**src/rtl/rr_decimal_arbiter_if.sv**
```systemverilog
// ---------------------------------------------------------------------------
// rr_decimal_arbiter_if
//
// Bundles the request/grant signals between up to ten requesters and the
// round-robin arbiter.
//
// Handshake: a requester raises req[i] and holds it for as long as it wants
// the shared resource. The arbiter answers with grant[i] (one-hot), the same
// owner as the binary grant_idx, and grant_valid. The owner keeps ownership
// while it holds req[i] and done is low. Ownership ends at the clock edge
// where done=1 is sampled, req[i] is sampled low, or the hold limit expires.
// A hold-limit release is flagged by a one-cycle timeout pulse. At least one
// cycle with grant_valid=0 always separates two owners.
//
//   req         requester -> arbiter  10  request vector, bit i = requester i
//   done        requester -> arbiter   1  current owner finished
//   grant       arbiter -> requester  10  one-hot grant, zero when no owner
//   grant_idx   arbiter -> requester   4  binary owner index, 0 when no owner
//   grant_valid arbiter -> requester   1  an owner holds the grant
//   timeout     arbiter -> requester   1  pulse: grant force-released
// ---------------------------------------------------------------------------
interface rr_decimal_arbiter_if;
    logic [9:0] req;
    logic       done;
    logic [9:0] grant;
    logic [3:0] grant_idx;
    logic       grant_valid;
    logic       timeout;

    // Requester side.
    modport master (
        output req,
        output done,
        input  grant,
        input  grant_idx,
        input  grant_valid,
        input  timeout
    );

    // Arbiter side.
    modport slave (
        input  req,
        input  done,
        output grant,
        output grant_idx,
        output grant_valid,
        output timeout
    );
endinterface

```
**src/rtl/rr_decimal_arbiter.sv**
```systemverilog
// ---------------------------------------------------------------------------
// rr_decimal_arbiter
//
// Round-robin arbiter that shares one downstream resource among NUM_REQ
// requesters (2..10). An owner keeps the grant until it signals done, drops
// its request, or has held it for MAX_HOLD cycles (1..255). The search for the
// next owner starts just after the previous owner, so the requester that just
// released has the lowest priority. All outputs are registered.
//
// Ports:
//   clk        rising-edge clock
//   rst_n      asynchronous, active-low reset
//   bus        rr_decimal_arbiter_if.slave: req/done in, grant/grant_idx/
//              grant_valid/timeout out
//   fsm_state  current controller state, 0 = IDLE, 1 = BUSY
// ---------------------------------------------------------------------------
module rr_decimal_arbiter #(
    parameter int NUM_REQ  = 10,
    parameter int MAX_HOLD = 8
) (
    input  logic                 clk,
    input  logic                 rst_n,
    rr_decimal_arbiter_if.slave  bus,
    output logic                 fsm_state
);

    typedef enum logic {
        IDLE = 1'b0,
        BUSY = 1'b1
    } state_t;

    // Requests at or above NUM_REQ are never considered.
    localparam logic [9:0] REQ_MASK = 10'((1 << NUM_REQ) - 1);

    state_t     state, state_next;
    logic [3:0] last_idx, last_idx_next;
    logic [7:0] hold_cnt, hold_cnt_next;
    logic [9:0] grant_q, grant_next;
    logic [3:0] grant_idx_q, grant_idx_next;
    logic       grant_valid_q, grant_valid_next;
    logic       timeout_q, timeout_next;

    // Padding to 16 bits lets any 4-bit index address the vector safely.
    logic [15:0] req_ext;
    assign req_ext = {6'b0, bus.req & REQ_MASK};

    // ------------------------------------------------------------------
    // Rotating search: visit last_idx+1, last_idx+2, ... modulo NUM_REQ,
    // so the wrap goes from NUM_REQ-1 to 0 and never touches 10..15.
    // last_idx itself is visited last.
    // ------------------------------------------------------------------
    logic       found;
    logic [3:0] winner;
    logic [4:0] cand;

    always_comb begin
        found  = 1'b0;
        winner = '0;
        cand   = '0;
        for (int k = 1; k <= NUM_REQ; k++) begin
            cand = {1'b0, last_idx} + 5'(k);
            if (cand >= 5'(NUM_REQ)) begin
                cand = cand - 5'(NUM_REQ);
            end
            if (!found && req_ext[cand[3:0]]) begin
                found  = 1'b1;
                winner = cand[3:0];
            end
        end
    end

    // Release conditions for the current owner.
    logic rel_done, rel_drop, rel_hold;
    assign rel_done = bus.done;
    assign rel_drop = !req_ext[grant_idx_q];
    assign rel_hold = (hold_cnt == 8'(MAX_HOLD - 1));

    // ------------------------------------------------------------------
    // State register
    // ------------------------------------------------------------------
    always_ff @(posedge clk or negedge rst_n) begin
        if (!rst_n) begin
            state         <= IDLE;
            last_idx      <= 4'(NUM_REQ - 1);
            hold_cnt      <= '0;
            grant_q       <= '0;
            grant_idx_q   <= '0;
            grant_valid_q <= 1'b0;
            timeout_q     <= 1'b0;
        end else begin
            state         <= state_next;
            last_idx      <= last_idx_next;
            hold_cnt      <= hold_cnt_next;
            grant_q       <= grant_next;
            grant_idx_q   <= grant_idx_next;
            grant_valid_q <= grant_valid_next;
            timeout_q     <= timeout_next;
        end
    end

    // ------------------------------------------------------------------
    // Next-state and output logic
    // ------------------------------------------------------------------
    always_comb begin
        state_next       = state;
        last_idx_next    = last_idx;
        hold_cnt_next    = hold_cnt;
        grant_next       = grant_q;
        grant_idx_next   = grant_idx_q;
        grant_valid_next = grant_valid_q;
        timeout_next     = 1'b0;

        case (state)
            IDLE: begin
                // done is deliberately not looked at here.
                if (found) begin
                    state_next       = BUSY;
                    grant_next       = 10'd1 << winner;
                    grant_idx_next   = winner;
                    grant_valid_next = 1'b1;
                    last_idx_next    = winner;
                    hold_cnt_next    = '0;
                end else begin
                    grant_next       = '0;
                    grant_idx_next   = '0;
                    grant_valid_next = 1'b0;
                end
            end

            BUSY: begin
                // Other requesters wait; they are arbitrated in the IDLE
                // cycle that always follows a release.
                if (rel_done || rel_drop || rel_hold) begin
                    state_next       = IDLE;
                    grant_next       = '0;
                    grant_idx_next   = '0;
                    grant_valid_next = 1'b0;
                    // Only a release caused purely by the hold limit counts
                    // as a timeout.
                    timeout_next     = rel_hold && !rel_done && !rel_drop;
                end else begin
                    hold_cnt_next = hold_cnt + 8'd1;
                end
            end

            default: begin
                state_next = IDLE;
            end
        endcase
    end

    assign bus.grant       = grant_q;
    assign bus.grant_idx   = grant_idx_q;
    assign bus.grant_valid = grant_valid_q;
    assign bus.timeout     = timeout_q;
    assign fsm_state       = (state == BUSY);

endmodule

```
**src/flat_wrapper.sv**
```systemverilog
// flat-port wrapper written by rule: the top's interface ports become plain ports
module rr_decimal_arbiter_flat 
#(
    parameter int NUM_REQ  = 10,
    parameter int MAX_HOLD = 8
)
  (clk, rst_n, fsm_state, bus_req, bus_done, bus_grant, bus_grant_idx, bus_grant_valid, bus_timeout);
  rr_decimal_arbiter_if bus_i ();
  input  logic clk;
  input  logic rst_n;
  output logic fsm_state;
  input wire logic [$bits(bus_i.req)-1:0] bus_req;
  input wire logic [$bits(bus_i.done)-1:0] bus_done;
  output wire logic [$bits(bus_i.grant)-1:0] bus_grant;
  output wire logic [$bits(bus_i.grant_idx)-1:0] bus_grant_idx;
  output wire logic [$bits(bus_i.grant_valid)-1:0] bus_grant_valid;
  output wire logic [$bits(bus_i.timeout)-1:0] bus_timeout;
  assign bus_i.req = bus_req;
  assign bus_i.done = bus_done;
  assign bus_grant = bus_i.grant;
  assign bus_grant_idx = bus_i.grant_idx;
  assign bus_grant_valid = bus_i.grant_valid;
  assign bus_timeout = bus_i.timeout;
  rr_decimal_arbiter #(.NUM_REQ(NUM_REQ), .MAX_HOLD(MAX_HOLD)) u_core (.clk(clk), .rst_n(rst_n), .bus(bus_i), .fsm_state(fsm_state));
endmodule
```
**config.mk**
```make
export PLATFORM = asap7
export DESIGN_NAME = rr_decimal_arbiter_flat
export DESIGN_NICKNAME = d
export VERILOG_FILES = /design/src/rtl/rr_decimal_arbiter_if.sv /design/src/rtl/rr_decimal_arbiter.sv /design/src/flat_wrapper.sv
export SDC_FILE = /design/constraint.sdc
export NUM_CORES = 1
export LEC_CHECK = 0
export ABC_AREA = 1
export BUFFER_PORTS_ARGS = -buffer_cell BUFx2_ASAP7_75t_R
export CORE_ASPECT_RATIO = 1.1
export CORE_UTILIZATION = 45
export CORNER = WC
export CTS_CLUSTER_SIZE = 30
export DETAILED_ROUTE_END_ITERATION = 8
export PLACE_DENSITY = 0.76
export SLEW_MARGIN = 40
export SYNTH_ARGS = -nofsm -noshare
export SYNTH_HDL_FRONTEND = slang
export SYNTH_SLANG_ARGS = --single-unit
```
**constraint.sdc**
```tcl
# times in ps, capacitances in fF
create_clock -name clk -period 865 [get_ports clk]
set_input_delay 0 -clock clk [delete_from_list [all_inputs] [get_ports clk]]
set_output_delay 0 -clock clk [all_outputs]
set_load 5 [all_outputs]
```
# [Word level (Yosys, flattened, before mapping)]
# Cells that the tools add are included.
[totals] memories=0 output_inout_bits=17 wordCells=149 inputBits=13 reg_bits=29 ramBits=0 latchBits=0 rom_bits=0
[classes] addsub=21 mux=68 order_cmp=21 mul=0 div_mod_pow=0 n_reduce_logical=26 eq_ne=4 shift=1 n_bitwise=1
[ops] cell="$mux W4" n=22
[ops] cell="$lt A4 B5 Y1 const B" n=11
[ops] cell="$ge A5 B4 Y1 const B" n=10
[ops] cell="$bmux W1 S4" n=11
[ops] cell="$sub A4 B4 Y4 const B" n=10
[ops] cell="$mux W1" n=26
[ops] cell="$add A4 B3 Y5 const B" n=4
[ops] cell="$mux W10" n=2
[ops] cell="$pmux W10 S2" n=1
[ops] cell="$mux W8" n=2
[ops] cell="$pmux W8 S2" n=1
[ops] cell="$add A4 B4 Y5 const B" n=3
[ops] cell="$logic_and A1 B1 Y1" n=11
[ops] cell="$logic_not A1 Y1" n=11
[ops] cell="$add A4 B2 Y5 const B" n=2
[ops] cell="$shl A1 B4 Y10 const A" n=1
[ops] cell="$add A8 B1 Y8 const B" n=1
[ops] cell="$eq A8 B3 Y1 const B" n=1
[ops] cell="$pmux W4 S2" n=1
[ops] cell="$add A4 B1 Y5 const B" n=1
[ops] cell="$ne A2 B2 Y1 const B" n=2
[ops] cell="$pmux W1 S2" n=2
[ops] cell="$reduce_and A2 Y1" n=2
[ops] cell="$logic_or A1 B1 Y1" n=2
[ops] cell="2 further kinds" n=2

# [Longest topological paths before layout]
# Gate-level depths: netlist of the first run.
[depth] depth_word=36 ltp_mapped=21 mapped_depth_nobuf=19

# [Worst setup path after synthesis of the first run]
# No wires, ideal clock.
[synth_path] kind="flip-flop to flip-flop" start="register u_core.last_idx[1]" end="register u_core.grant_q[5] (netlist: u_core.bus.grant[5])" arrival_ps=699.5 synth_period_minus_slack_ps=739.3 path_stages_with_launch=20 path_buffers=1 path_slack_ps=125.7 setup_time_ps=39.8 required_ps=825.2 cell_sequence="DFFASRHQNx1 -> BUFx6f -> NAND2x1 -> INVx1 -> AO21x1 -> NAND2x1 -> NAND2x2 -> OAI21x1 -> OAI21x1 -> OAI21x1 -> NOR3x2 -> NAND3x2 -> NOR2x1 -> NAND2x1 -> NOR2x1 -> NAND2x1 -> NAND3x1 -> NOR2x1 -> NAND2x1 -> OAI21x1"
[synth_between] elab_chain_len=36 word_cells_on_any_way=101 cone_classes="add/sub (20); order compare (10); shift (1); mux (52); reduce/logical (18)"
[synth_lines] element="start, declared" line_no="rr_decimal_arbiter.sv:36" rtl="logic [3:0] last_idx, last_idx_next;"
[synth_lines] element="start signal, assigned" line_no="rr_decimal_arbiter.sv:84" rtl="last_idx <= 4'(NUM_REQ - 1);"
[synth_lines] element="start signal, assigned" line_no="rr_decimal_arbiter.sv:92" rtl="last_idx <= last_idx_next;"
[synth_lines] element="$add A4 B1 Y5" line_no="rr_decimal_arbiter.sv:61" rtl="cand = {1'b0, last_idx} + 5'(k);"
[synth_lines] element="$sub A4 B4 Y4 or $ge A5 B4 Y1 (tied branches)" line_no="rr_decimal_arbiter.sv:63, rr_decimal_arbiter.sv:62"
[synth_lines] element="$mux W4" line_no="rr_decimal_arbiter.sv:62" rtl="if (cand >= 5'(NUM_REQ)) begin"
[synth_lines] element="$bmux W1 S4" line_no="rr_decimal_arbiter.sv:65" rtl="if (!found && req_ext[cand[3:0]]) begin"
[synth_lines] element="$mux W1 (implied by the code)" line_no="rr_decimal_arbiter.sv:65"
[synth_lines] element="$mux W1" line_no="rr_decimal_arbiter.sv:65"
[synth_lines] element="$logic_not A1 Y1" line_no="rr_decimal_arbiter.sv:65"
[synth_lines] element="$logic_and A1 B1 Y1" line_no="rr_decimal_arbiter.sv:65"
[synth_lines] element="[20 not listed]"
[synth_lines] element="$logic_and A1 B1 Y1" line_no="rr_decimal_arbiter.sv:65"
[synth_lines] element="$mux W1" line_no="rr_decimal_arbiter.sv:65"
[synth_lines] element="$logic_not A1 Y1" line_no="rr_decimal_arbiter.sv:65"
[synth_lines] element="$logic_and A1 B1 Y1" line_no="rr_decimal_arbiter.sv:65"
[synth_lines] element="$mux W4" line_no="rr_decimal_arbiter.sv:65"
[synth_lines] element="$shl A1 B4 Y10" line_no="rr_decimal_arbiter.sv:118" rtl="grant_next = 10'd1 << winner;"
[synth_lines] element="$mux W10 (*)" line_no="rr_decimal_arbiter.sv:116" rtl="if (found) begin"
[synth_lines] element="$pmux W10 S2 (*)" line_no="rr_decimal_arbiter.sv:113" rtl="case (state)"
[synth_lines] element="end signal, assigned" line_no="rr_decimal_arbiter.sv:94" rtl="grant_q <= grant_next;"
[synth_lines] element="end, declared" line_no="rr_decimal_arbiter.sv:38" rtl="logic [9:0] grant_q, grant_next;"
# Mark *: on every way between the ends. The rest lies on a longest branch, timed or not. The select of a mux whose other input is x is not followed.
# A chain may end at the register's enable or synchronous reset.

# [Worst setup path in the final report of the first run]
# Same ends and word-level chain as after synthesis.

==> run summary, run 1 <==
Cell area after synthesis = 48.48 um^2
Mapped Avg Cell Area = 0.1104 um^2
Max_cap viols = 0
Unique masters post-synth = 34
R2R depth = 18
Top cells by count, synth = INVx1, NAND2x1, NOR2x1
Final Hold Vio Count = 0
Total CTS buffers = 5
Clk buf depth = 2
First-pass GRT wire length = 1622 um
Synth top area share = 0.2268
Wire per inst = 1.680 um
DRT M2 WL = 355 um
Top-count cell post-synth = INVx1
Top FF cell, synth = DFFASRHQNx1
Worst Hold Class = in -> async
Detail Route Antenna Nets = 0
Post-CTS resize count = 0
CP Class = reg -> reg
H-tree levels = 2
Critical R2R Launch = u_core.last_idx[1]
Final nets = 520
Final min period = 829.7 ps
CTS tree = done
Final HPWL DP = 848.1 um
Clock latency on the worst-skew pair = 77 ps
Unrepaired setup endpoints after global routing = no
Setup crit end kind = register
Post CTS Setup Buffer Count = 0
Routed wl M4 = 65 um
Async SR Flop Fraction = 1.000
Chip Height = 12.89 um
Die Area = 153.3 um^2
Vias in the first global route = 3564
Sequential share of the synthesized area = 0.2268
Clk sinks = 29
FMAX = 1205 MHz
Cell count after synthesis = 439
IO buf count = 29
Total core area = 106.1 um^2
GP Congestion = 0.5795
GRT overflow = 0
Area used by multi-input combinational logic = 32.51 um^2
Setup Skew = 4.828 ps
Via/cell ratio = 6.320
Register clock-pin slew on the reported worst setup and hold paths = 30 ps
Yosys reg bits = 29
Crit path required time = 909 ps
Drc violations = 0
CP startpoint kind = register
DR top layer = M5
Synth area leader = DFFASRHQNx1
R2r setup slk = 35 ps
Slew Viols, Final = 0
Crit Path Max Fanout = 9
DRT Pass-1 Iters = 3
Max-slew headroom = 0.5086
Vias after detailed routing = 3716
Setup TNS = 0 ps
Status = finished clean
Top post-synthesis cells by area = DFFASRHQNx1, NAND2x1, OAI21x1, NOR2x1, INVx1
Final wirelength = 988 um
Transition time of the tightest slew-check pin = 157.3 ps
Share of cells above drive strength 1 = 0.2480
IO Count = 30
Final period util = 0.9591
Critical path data arrival time = 873 ps
Register Area = 10.99 um^2
Cell Rows = 40
Pin count of the biggest net entering global routing = 18
DR iter-0 viols = 86
N_diodes = 0
Layout area overhead = 14.44%
Die Wd = 11.90 um
Root Driver = BUFx4
Fillers = 558
Ys Warns = 1
Setup-failing EPs final = 0
Initial Util = 0.4567
WL M3 = 548 um
Overall routing resource usage = 0.08055
Endpoint of the worst register-to-register path = u_core.bus.grant[5]
[flip-flops by register name (all words and copies together) (netlist names)]
name                    count
u_core.hold_cnt             8
u_core.fsm_state            1
u_core.bus.grant_valid      1
u_core.last_idx             4
u_core.bus.timeout          1
u_core.bus.grant_idx        4
u_core.bus.grant           10
[metal layers]
| metal | track usage | vias to the layer above |
|---|---|---|
| M7 | 0 | - |
| M6 | 0 | 0 |
| M5 | 0.01301 | 0 |
| M4 | 0.01525 | 28 |
| M3 | 0.1839 | 174 |
| M2 | 0.1745 | 2015 |
| M1 | - | 1499 |
[cells by family (layout without fill, tap and decap cells)]
kind of cell	count (synthesis)	after routing	share of synthesized area
simple gates	182	182	0.3829
xor+xnor	2	2	0.006617
other cells	1	29	0.0009023
compound gates	127	127	0.2812
flops	29	29	0.2268
buf+inv	98	139	0.1017
[timing repair]
action / 4_1_cts / 5_1_grt
hold endpoints to repair: 30 / 0
hold buffers: 6 / 0
setup endpoints to repair: 0 / 0
[stage by stage]
stage	hold WS (ps)	setup slack [ps]	utilization	instance area, um^2	std cells
6_report	11.85	35.35	0.5227	55.48	588
5_1_grt	12.64	3.528	0.5227	55.48	588
4_1_cts	11.18	41.06	0.5227	55.48	588
3_5_place_dp	7.303	42.06	0.5085	53.98	574
3_3_place_gp	45.31	54.39	0.5058	53.68	572
2_1_floorplan	-42.84	125.7	-	49.70	467
[worst max path at each step]
stage,from,endpoint,slack [ps]
2_1_floorplan,u_core.last_idx[1],u_core.bus.grant[5],126
3_3_place_gp,u_core.last_idx[1],u_core.bus.grant[5],54
3_5_place_dp,u_core.last_idx[1],u_core.bus.grant[5],42
4_1_cts,u_core.last_idx[1],u_core.bus.grant[5],41
5_1_grt,u_core.last_idx[1],u_core.bus.grant[5],4
6_report,u_core.last_idx[1],u_core.bus.grant[5],35
[critical path: stages (launching register included)]
cell and delay, ps:
DFFASRHQNx1 117, BUFx3 60, XOR2x2 80, NAND2x2 36
INVx3 23, OAI21x1 17, AOI21x1 29, OAI21x1 42
NAND3x2 54, NOR3x2 40, NAND3x2 41, NOR2x1 35
NAND2x1 27, NOR2x1 35, NAND2x1 31, NAND3x1 36
NOR2x1 33, NAND2x1 33, OAI21x1 23
[cell usage in the layout, fill, tap and decap left out, types with 2 or more instances in the layout]
cell and count:
INVx2 4, AND2x4 3, AND3x2 2, INVx1 83
AND3x1 8, OA211x2 4, AO32x1 3, DFFASRHQNx1 29
NOR3x1 4, OAI21x1 41, OR3x1 9, BUFx8 2
NAND2x1 62, BUFx2 39, BUFx4 5, AOI21x1 19
NOR2x1 45, OA21x2 19, NOR2x2 3, AND2x2 24
NAND2x2 8, AO21x1 38, NOR3x2 2, BUFx6f 3
NAND3x1 9, NAND3x2 2, TIEHIx1 29
[layout make-up]
| class | count | area share |
|---|---|---|
| Inverter | 88 | 0.07096 |
| Timing Repair Buffer | 43 | 0.06071 |
| Sequential cell | 29 | 0.1982 |
| Multi-Input combinational cell | 311 | 0.5861 |
| Clock buffer | 8 | 0.01919 |
| Tie cell | 29 | 0.02286 |
| Tap cell | 80 | 0.04205 |
Power of run 1 is not shown: default switching activity piles up to over one toggle a cycle in this logic, so the estimate is an artifact.
==> run 2: changes to the inputs <==
BUFFER_PORTS_ARGS = -buffer_cell BUFx3_ASAP7_75t_R   (was -buffer_cell BUFx2_ASAP7_75t_R)
CORE_ASPECT_RATIO = 0.9   (was 1.1)
==> run 2 against run 1 <==
Against the previous run: the run now ends with hold timing unresolved; sequential share of layout area rose by 0.052 points; register-to-register slack better by 10 ps; critical path depth unchanged; maximum frequency grew 1.3%; design area is 0.26% lower; critical path type unchanged; highest routed layer unchanged.
==> run summary, run 2 (synthesized netlist as in run 1, its figures left out) <==
Layout area overhead = 14.14%
H-tree levels = 2 (unchanged)
CP startpoint kind = register
CP Class = reg -> reg
Drc violations = 0 (unchanged)
Final setup margin = 45.74 ps (+10.40 ps)
Final period util = 0.9471 (-0.01202)
Clock latency on the worst-skew pair = 78 ps (about the same)
IO Count = 30 (unchanged)
Most frequent cells in the layout = INVx1, NAND2x1, NOR2x1
Setup-failing EPs final = 0 (unchanged)
Via/cell ratio = 6.412 (+1.5%)
Critical path startpoint = u_core.last_idx[1]
GRT overflow = 0 (unchanged)
Initial Util = 0.4572 (+0.0004997)
Max FFs per register = 10 (unchanged)
Die Wd = 12.94 um (+8.8%)
Setup TNS = 0 ps (unchanged)
Final nets = 520 (unchanged)
Final min period = 819.3 ps (-10.40 ps)
Status = complete, but fails checks
Final Hold Vio Count = 3 (+3)
Cell Rows = 36 (-10%)
Hold WS = -0.7519 ps (-12.60 ps)
Setup Skew = 4.627 ps (-0.2012 ps)
IO buf count = 29 (unchanged)
Unrepaired setup endpoints after global routing = no
Final HPWL DP = 812.2 um (-4.2%)
GP Congestion = 0.5737 (-1.0%)
Setup crit end kind = register
Post-Place Setup Slack = 35.74 ps (-6.311 ps)
Overall routing resource usage = 0.08050 (about the same)
Fillers = 564 (+1.1%)
First-pass GRT wire length = 1619 um (-0.18%)
Chip Height = 11.85 um (-8.1%)
Register clock-pin slew on the reported worst setup and hold paths = 31 ps (about the same)
N_diodes = 0 (unchanged)
Most common cell after layout, fill and taps aside = INVx1
Die Area = 153.3 um^2 (about the same)
Transition time of the tightest slew-check pin = 139.2 ps (-18.08 ps)
Total CTS buffers = 5 (unchanged)
Critical R2R Launch = u_core.last_idx[1]
Share of cells above drive strength 1 = 0.2480 (unchanged)
DRT Pass-1 Iters = 3 (unchanged)
Failing checks = hold timing
Vias after detailed routing = 3719 (+0.081%)
Crit Path Max Fanout = 8 (-1)
Clk buf depth = 2 (unchanged)
Clk sinks = 29 (unchanged)
Critical path data arrival time = 864 ps (-9 ps)
Root Driver = BUFx4
Pin count of the biggest net entering global routing = 30 (+12)
Detail Route Antenna Nets = 0 (unchanged)
Vias in the first global route = 3444 (-3.4%)
Worst Hold Class = in -> async
CTS tree = done
FMAX = 1221 MHz (+1.3%)
Wire per inst = 1.666 um (-0.88%)
Slew Viols, Final = 0 (unchanged)
Crit path required time = 910 ps (about the same)
Final wirelength = 966 um (-2.2%)
DR iter-0 viols = 57 (-34%)
Max_cap viols = 0 (unchanged)
Total core area = 106.0 um^2 (-0.11%)
Placed Instances = 564 (-1.7%)
Fin cells = 580 (-1.4%)
Utilization after layout = 0.5219 (-0.0008000)
Max-slew headroom = 0.5651 (+0.05649)
[run 2: changes by cell type in the layout (fill, tap and decap cells not counted), sizes merged]
cell	delta
BUF	-2
INV	+2
[run 2: worst max-delay path: stages, from the launching register on]
cell	delay (ps)
DFFASRHQNx1	118
BUFx3	58
XOR2x2	77
NAND2x2	35
INVx3	23
OAI21x1	17
AOI21x1	28
OAI21x1	40
NAND3x2	52
NOR3x2	40
NAND3x2	41
NOR2x1	33
NAND2x1	27
NOR2x1	35
NAND2x1	30
NAND3x1	35
NOR2x1	34
NAND2x1	33
OAI21x1	24
[run 2: area by class of cell]
class | count | area [um^2] | area share
multi-input combinational | 311 | 32.51 | 0.5876
sequential | 29 | 10.99 | 0.1987
inverter | 88 | 3.937 | 0.07115
timing repair buffer | 43 | 3.660 | 0.06614
tap | 72 | 2.100 | 0.03794
tie | 29 | 1.268 | 0.02292
clock buffer | 6 | 0.7144 | 0.01291
clock inverter | 2 | 0.1458 | 0.002635
[run 2: repair_timing]
action / CTS / global route
hold endpoints to repair: 30 / 0
resized for setup: 0 / 0
setup endpoints to repair: 0 / 1
hold buffers: 5 / 0
setup buffers: 0 / 3
[run 2: worst paths after layout]
| path | to | slack, ps | cells after the start |
|---|---|---|---|
| max in group asynchronous | u_core.last_idx[3] | 786 | 4 |
| setup / recovery | u_core.bus.grant[5] | 46 | 18 |
| setup reg to reg | u_core.bus.grant[5] | 46 | 18 |
| hold reg to reg | u_core.hold_cnt[1] | 89 | 1 |
| hold / removal | u_core.bus.grant_idx[1] | -0.8 | 4 |
| min in group clk | u_core.bus.timeout | 17 | 6 |
[run 2: metal layers]
metal / wire, um / track usage / vias up
M2: 374 / 0.1943 / 2000
M3: 491 / 0.1656 / 204
M7: 0 / 0 / -
M1: - / - / 1499
M6: 0 / 0 / 0
M5: 15 / 0.01365 / 0
M4: 85 / 0.01681 / 16
[run 2: metrics by stage]
step / area, um^2 / hold WS (ps)
2_1_floorplan: 49.70 / -42.84
3_3_place_gp: 53.87 / 25.13
3_5_place_dp: 53.87 / 27.14
4_1_cts: 55.10 / 13.98
5_1_grt: 55.33 / 0.8285
6_report: 55.33 / -0.7519
Power of run 2 is left out for the same reason.
==> run 3: changes to the inputs <==
ABC_AREA = 0   (was 1)
PLACE_DENSITY = 0.75   (was 0.76)
==> run 3 against run 2 <==
Against the previous run: the flow still finishes with violations (hold timing); count of clock-buffer cells in the layout is 1 higher; critical path depth is 6 lower; wire length is 37% higher; global-route usage is 1.8 points higher; critical path type unchanged; critical endpoint is now u_core.bus.grant[1].
==> run summary, run 3 <==
Status = complete, but fails checks
Failing checks = hold timing
Final Total Pwr = 0.4722 mW
Register clock-pin slew on the reported worst setup and hold paths = 31 ps (about the same)
Net Sw Power = 0.2455 mW
Yosys reg bits = 29 (unchanged)
Sequential power share = 0.094
Clock share of power = 0.059
DRT Pass-1 Iters = 4 (+1)
Setup Skew = 5.141 ps (+0.5138 ps)
Non-Filler Cell Area, Final = 57.58 um^2 (+4.1%)
Initial Util = 0.4647 (+0.007504)
Vias after detailed routing = 4558 (+23%)
FMAX = 1192 MHz (-2.4%)
Ys Warns = 1 (unchanged)
Post-CTS Hold Fix Bufs = 4 (-1)
DR iter-0 viols = 93 (+63%)
Sequential share of the synthesized area = 0.2088 (-0.01796)
Most common cell after layout, fill and taps aside = AO21x1
Critical R2R Launch = u_core.last_idx[1]
Max FFs per register = 10 (unchanged)
Critical path data arrival time = 882 ps (+18 ps)
Fin cells = 563 (-2.9%)
Layout area overhead = 9.361%
Clk buf depth = 2 (unchanged)
GP Congestion = 0.6136 (+7.0%)
Area used by multi-input combinational logic = 36.09 um^2 (+11%)
Wire per inst = 2.350 um (+41%)
Final Hold Vio Count = 4 (+1)
Most frequent cells in the layout = AO21x1, AND2x2, INVx1
Max_cap viols = 0 (unchanged)
R2r setup slk = 26 ps (-20 ps)
Max IR drop VDD = 1.938 mV
Final HPWL DP = 1035 um (+27%)
P_int = 0.2261 mW
Critical path startpoint = u_core.last_idx[1]
Unrepaired setup endpoints after global routing = no
Synth area leader = DFFASRHQNx1
Crit path required time = 908 ps (-2 ps)
Overall routing resource usage = 0.09810 (+0.01760)
Gate power share = 0.848
Chip Height = 12.26 um (+3.5%)
WL M3 = 624 um (+27%)
Mapped Avg Cell Area = 0.1219 um^2 (+10%)
Slew Viols, Final = 0 (unchanged)
Drc violations = 0 (unchanged)
CTS tree = done
CP Class = reg -> reg
Die Area = 164.3 um^2 (+7.2%)
Synth top area share = 0.2088 (-0.01796)
Sw Ratio = 0.5199
Max-slew headroom = 0.4465 (-0.1185)
Post CTS Setup Buffer Count = 0 (unchanged)
Cell area after synthesis = 52.65 um^2 (+8.6%)
IO Count = 30 (unchanged)
Setup crit end kind = register
Hold WS = -4.212 ps (-3.460 ps)
Cell count after synthesis = 432 (-1.6%)
Die Wd = 13.40 um (+3.6%)
Top cells by count, synth = AO21x1, AND2x2, INVx1
Register Area = 10.99 um^2 (unchanged)
N_diodes = 0 (unchanged)
Fillers = 608 (+7.8%)
Share of cells above drive strength 1 = 0.3497 (+0.1017)
Pwr Density = 8202 nW/um^2
Pin count of the biggest net entering global routing = 43 (+43%)
IO buf count = 29 (unchanged)
Setup TNS = 0 ps (unchanged)
Final period util = 0.9702 (+0.02309)
Routed wl M4 = 209 um (+150%)
Post-CTS resize count = 0 (unchanged)
First-pass GRT wire length = 2059 um (+27%)
Detail Route Antenna Nets = 0 (unchanged)
Root Driver = BUFx4
Final min period = 839.2 ps (+19.97 ps)
Clk sinks = 29 (unchanged)
Final nets = 501 (-3.7%)
Async SR Flop Fraction = 1.000 (unchanged)
CP startpoint kind = register
Crit Path Max Fanout = 17 (+9)
Total CTS buffers = 5 (unchanged)
DP Area = 56.26 um^2 (+4.4%)
Top post-synthesis cells by area = DFFASRHQNx1, AO21x1, AND2x2, NAND2x1, AND3x1
Clock latency on the worst-skew pair = 79 ps (about the same)
Via/cell ratio = 8.096 (+26%)
DRT M2 WL = 467 um (+25%)
R2R depth = 12 (-6)
Top FF cell, synth = DFFASRHQNx1
Worst setup endpoint = u_core.bus.grant[1]
Top-count cell post-synth = AO21x1
GRT overflow = 0 (unchanged)
Total core area = 113.3 um^2 (+6.8%)
Final wirelength = 1323 um (+37%)
Leakage = 607.1 nW
Cell Rows = 37 (+2.8%)
Endpoint of the worst register-to-register path = u_core.bus.grant[1]
Vias in the first global route = 3968 (+15%)
Placed Instances = 551 (-2.3%)
Worst Hold Class = in -> async
Transition time of the tightest slew-check pin = 177.1 ps (+37.93 ps)
Setup-failing EPs final = 0 (unchanged)
Unique masters post-synth = 48 (+41%)
H-tree levels = 2 (unchanged)
[run 3: metrics by stage]
stage | utilization | setup WS [ps]
after global placement | 0.4967 | 43.03
after global routing | 0.5082 | 11.50
after CTS | 0.5081 | 37.11
final | 0.5082 | 25.77
after floorplan | - | 129.2
after detailed placement | 0.4967 | 41.27
[run 3: worst max-delay path: stages, from the launching register on]
cell	delay [ps]
DFFASRHQNx1	137
BUFx5	78
AND2x2	50
NAND2x1	26
AO21x1	46
AND2x2	35
AO32x1	54
AND4x1	66
AND4x2	57
AO32x1	50
OR4x1	72
OR4x2	91
OAI22x1	31
[run 3: worst min path at each step]
| stage | endpoint | slack (ps) | depth (start not counted) |
|---|---|---|---|
| final | u_core.bus.grant[5] | -4 | 4 |
| after global routing | u_core.bus.grant[5] | 1 | 4 |
| after CTS | u_core.bus.timeout | 5 | 4 |
| after detailed placement | u_core.bus.grant[5] | 27 | 1 |
| after global placement | u_core.bus.grant[7] | 25 | 1 |
| after floorplan | u_core.last_idx[0] | -43 | 0 |
[run 3: kinds of logic after synthesis]
kind of cell    share of synthesized area
flops                              0.2088
compound gates                     0.3716
buf+inv                            0.1050
fa+ha+maj                        0.004985
simple gates                       0.2875
other cells                     0.0008308
xor+xnor                          0.02132
[run 3: final cells by class]
class                      instances  share of cell area
tap                               74             0.03748
timing repair buffer              51             0.07597
tie                               29             0.02203
multi-input combinational        336              0.6267
clock buffer                       7             0.01595
sequential                        29              0.1909
inverter                          36             0.02937
clock inverter                     1            0.001519
[run 3: power by group through the flow]
| stage | combinational (mW) | sequential [mW] | clock (mW) |
|---|---|---|---|
| after floorplan | 0.358 | 0.0418 | 0 |
| after global placement | 0.389 | 0.0447 | 0 |
| after detailed placement | 0.393 | 0.0449 | 0 |
| after CTS | 0.394 | 0.0442 | 0.0279 |
| after global routing | 0.413 | 0.0451 | 0.0293 |
| final | 0.400 | 0.0443 | 0.0277 |
[run 3: per-layer routing]
layer	vias to the layer above	part of all wire	global-route usage
M7	-	0	0
M6	0	0	0
M5	0	0.017	0.01382
M4	27	0.16	0.02806
M3	403	0.47	0.1944
M2	2468	0.35	0.2400
M1	1660	-	-
(Power assumes the default switching activity.)
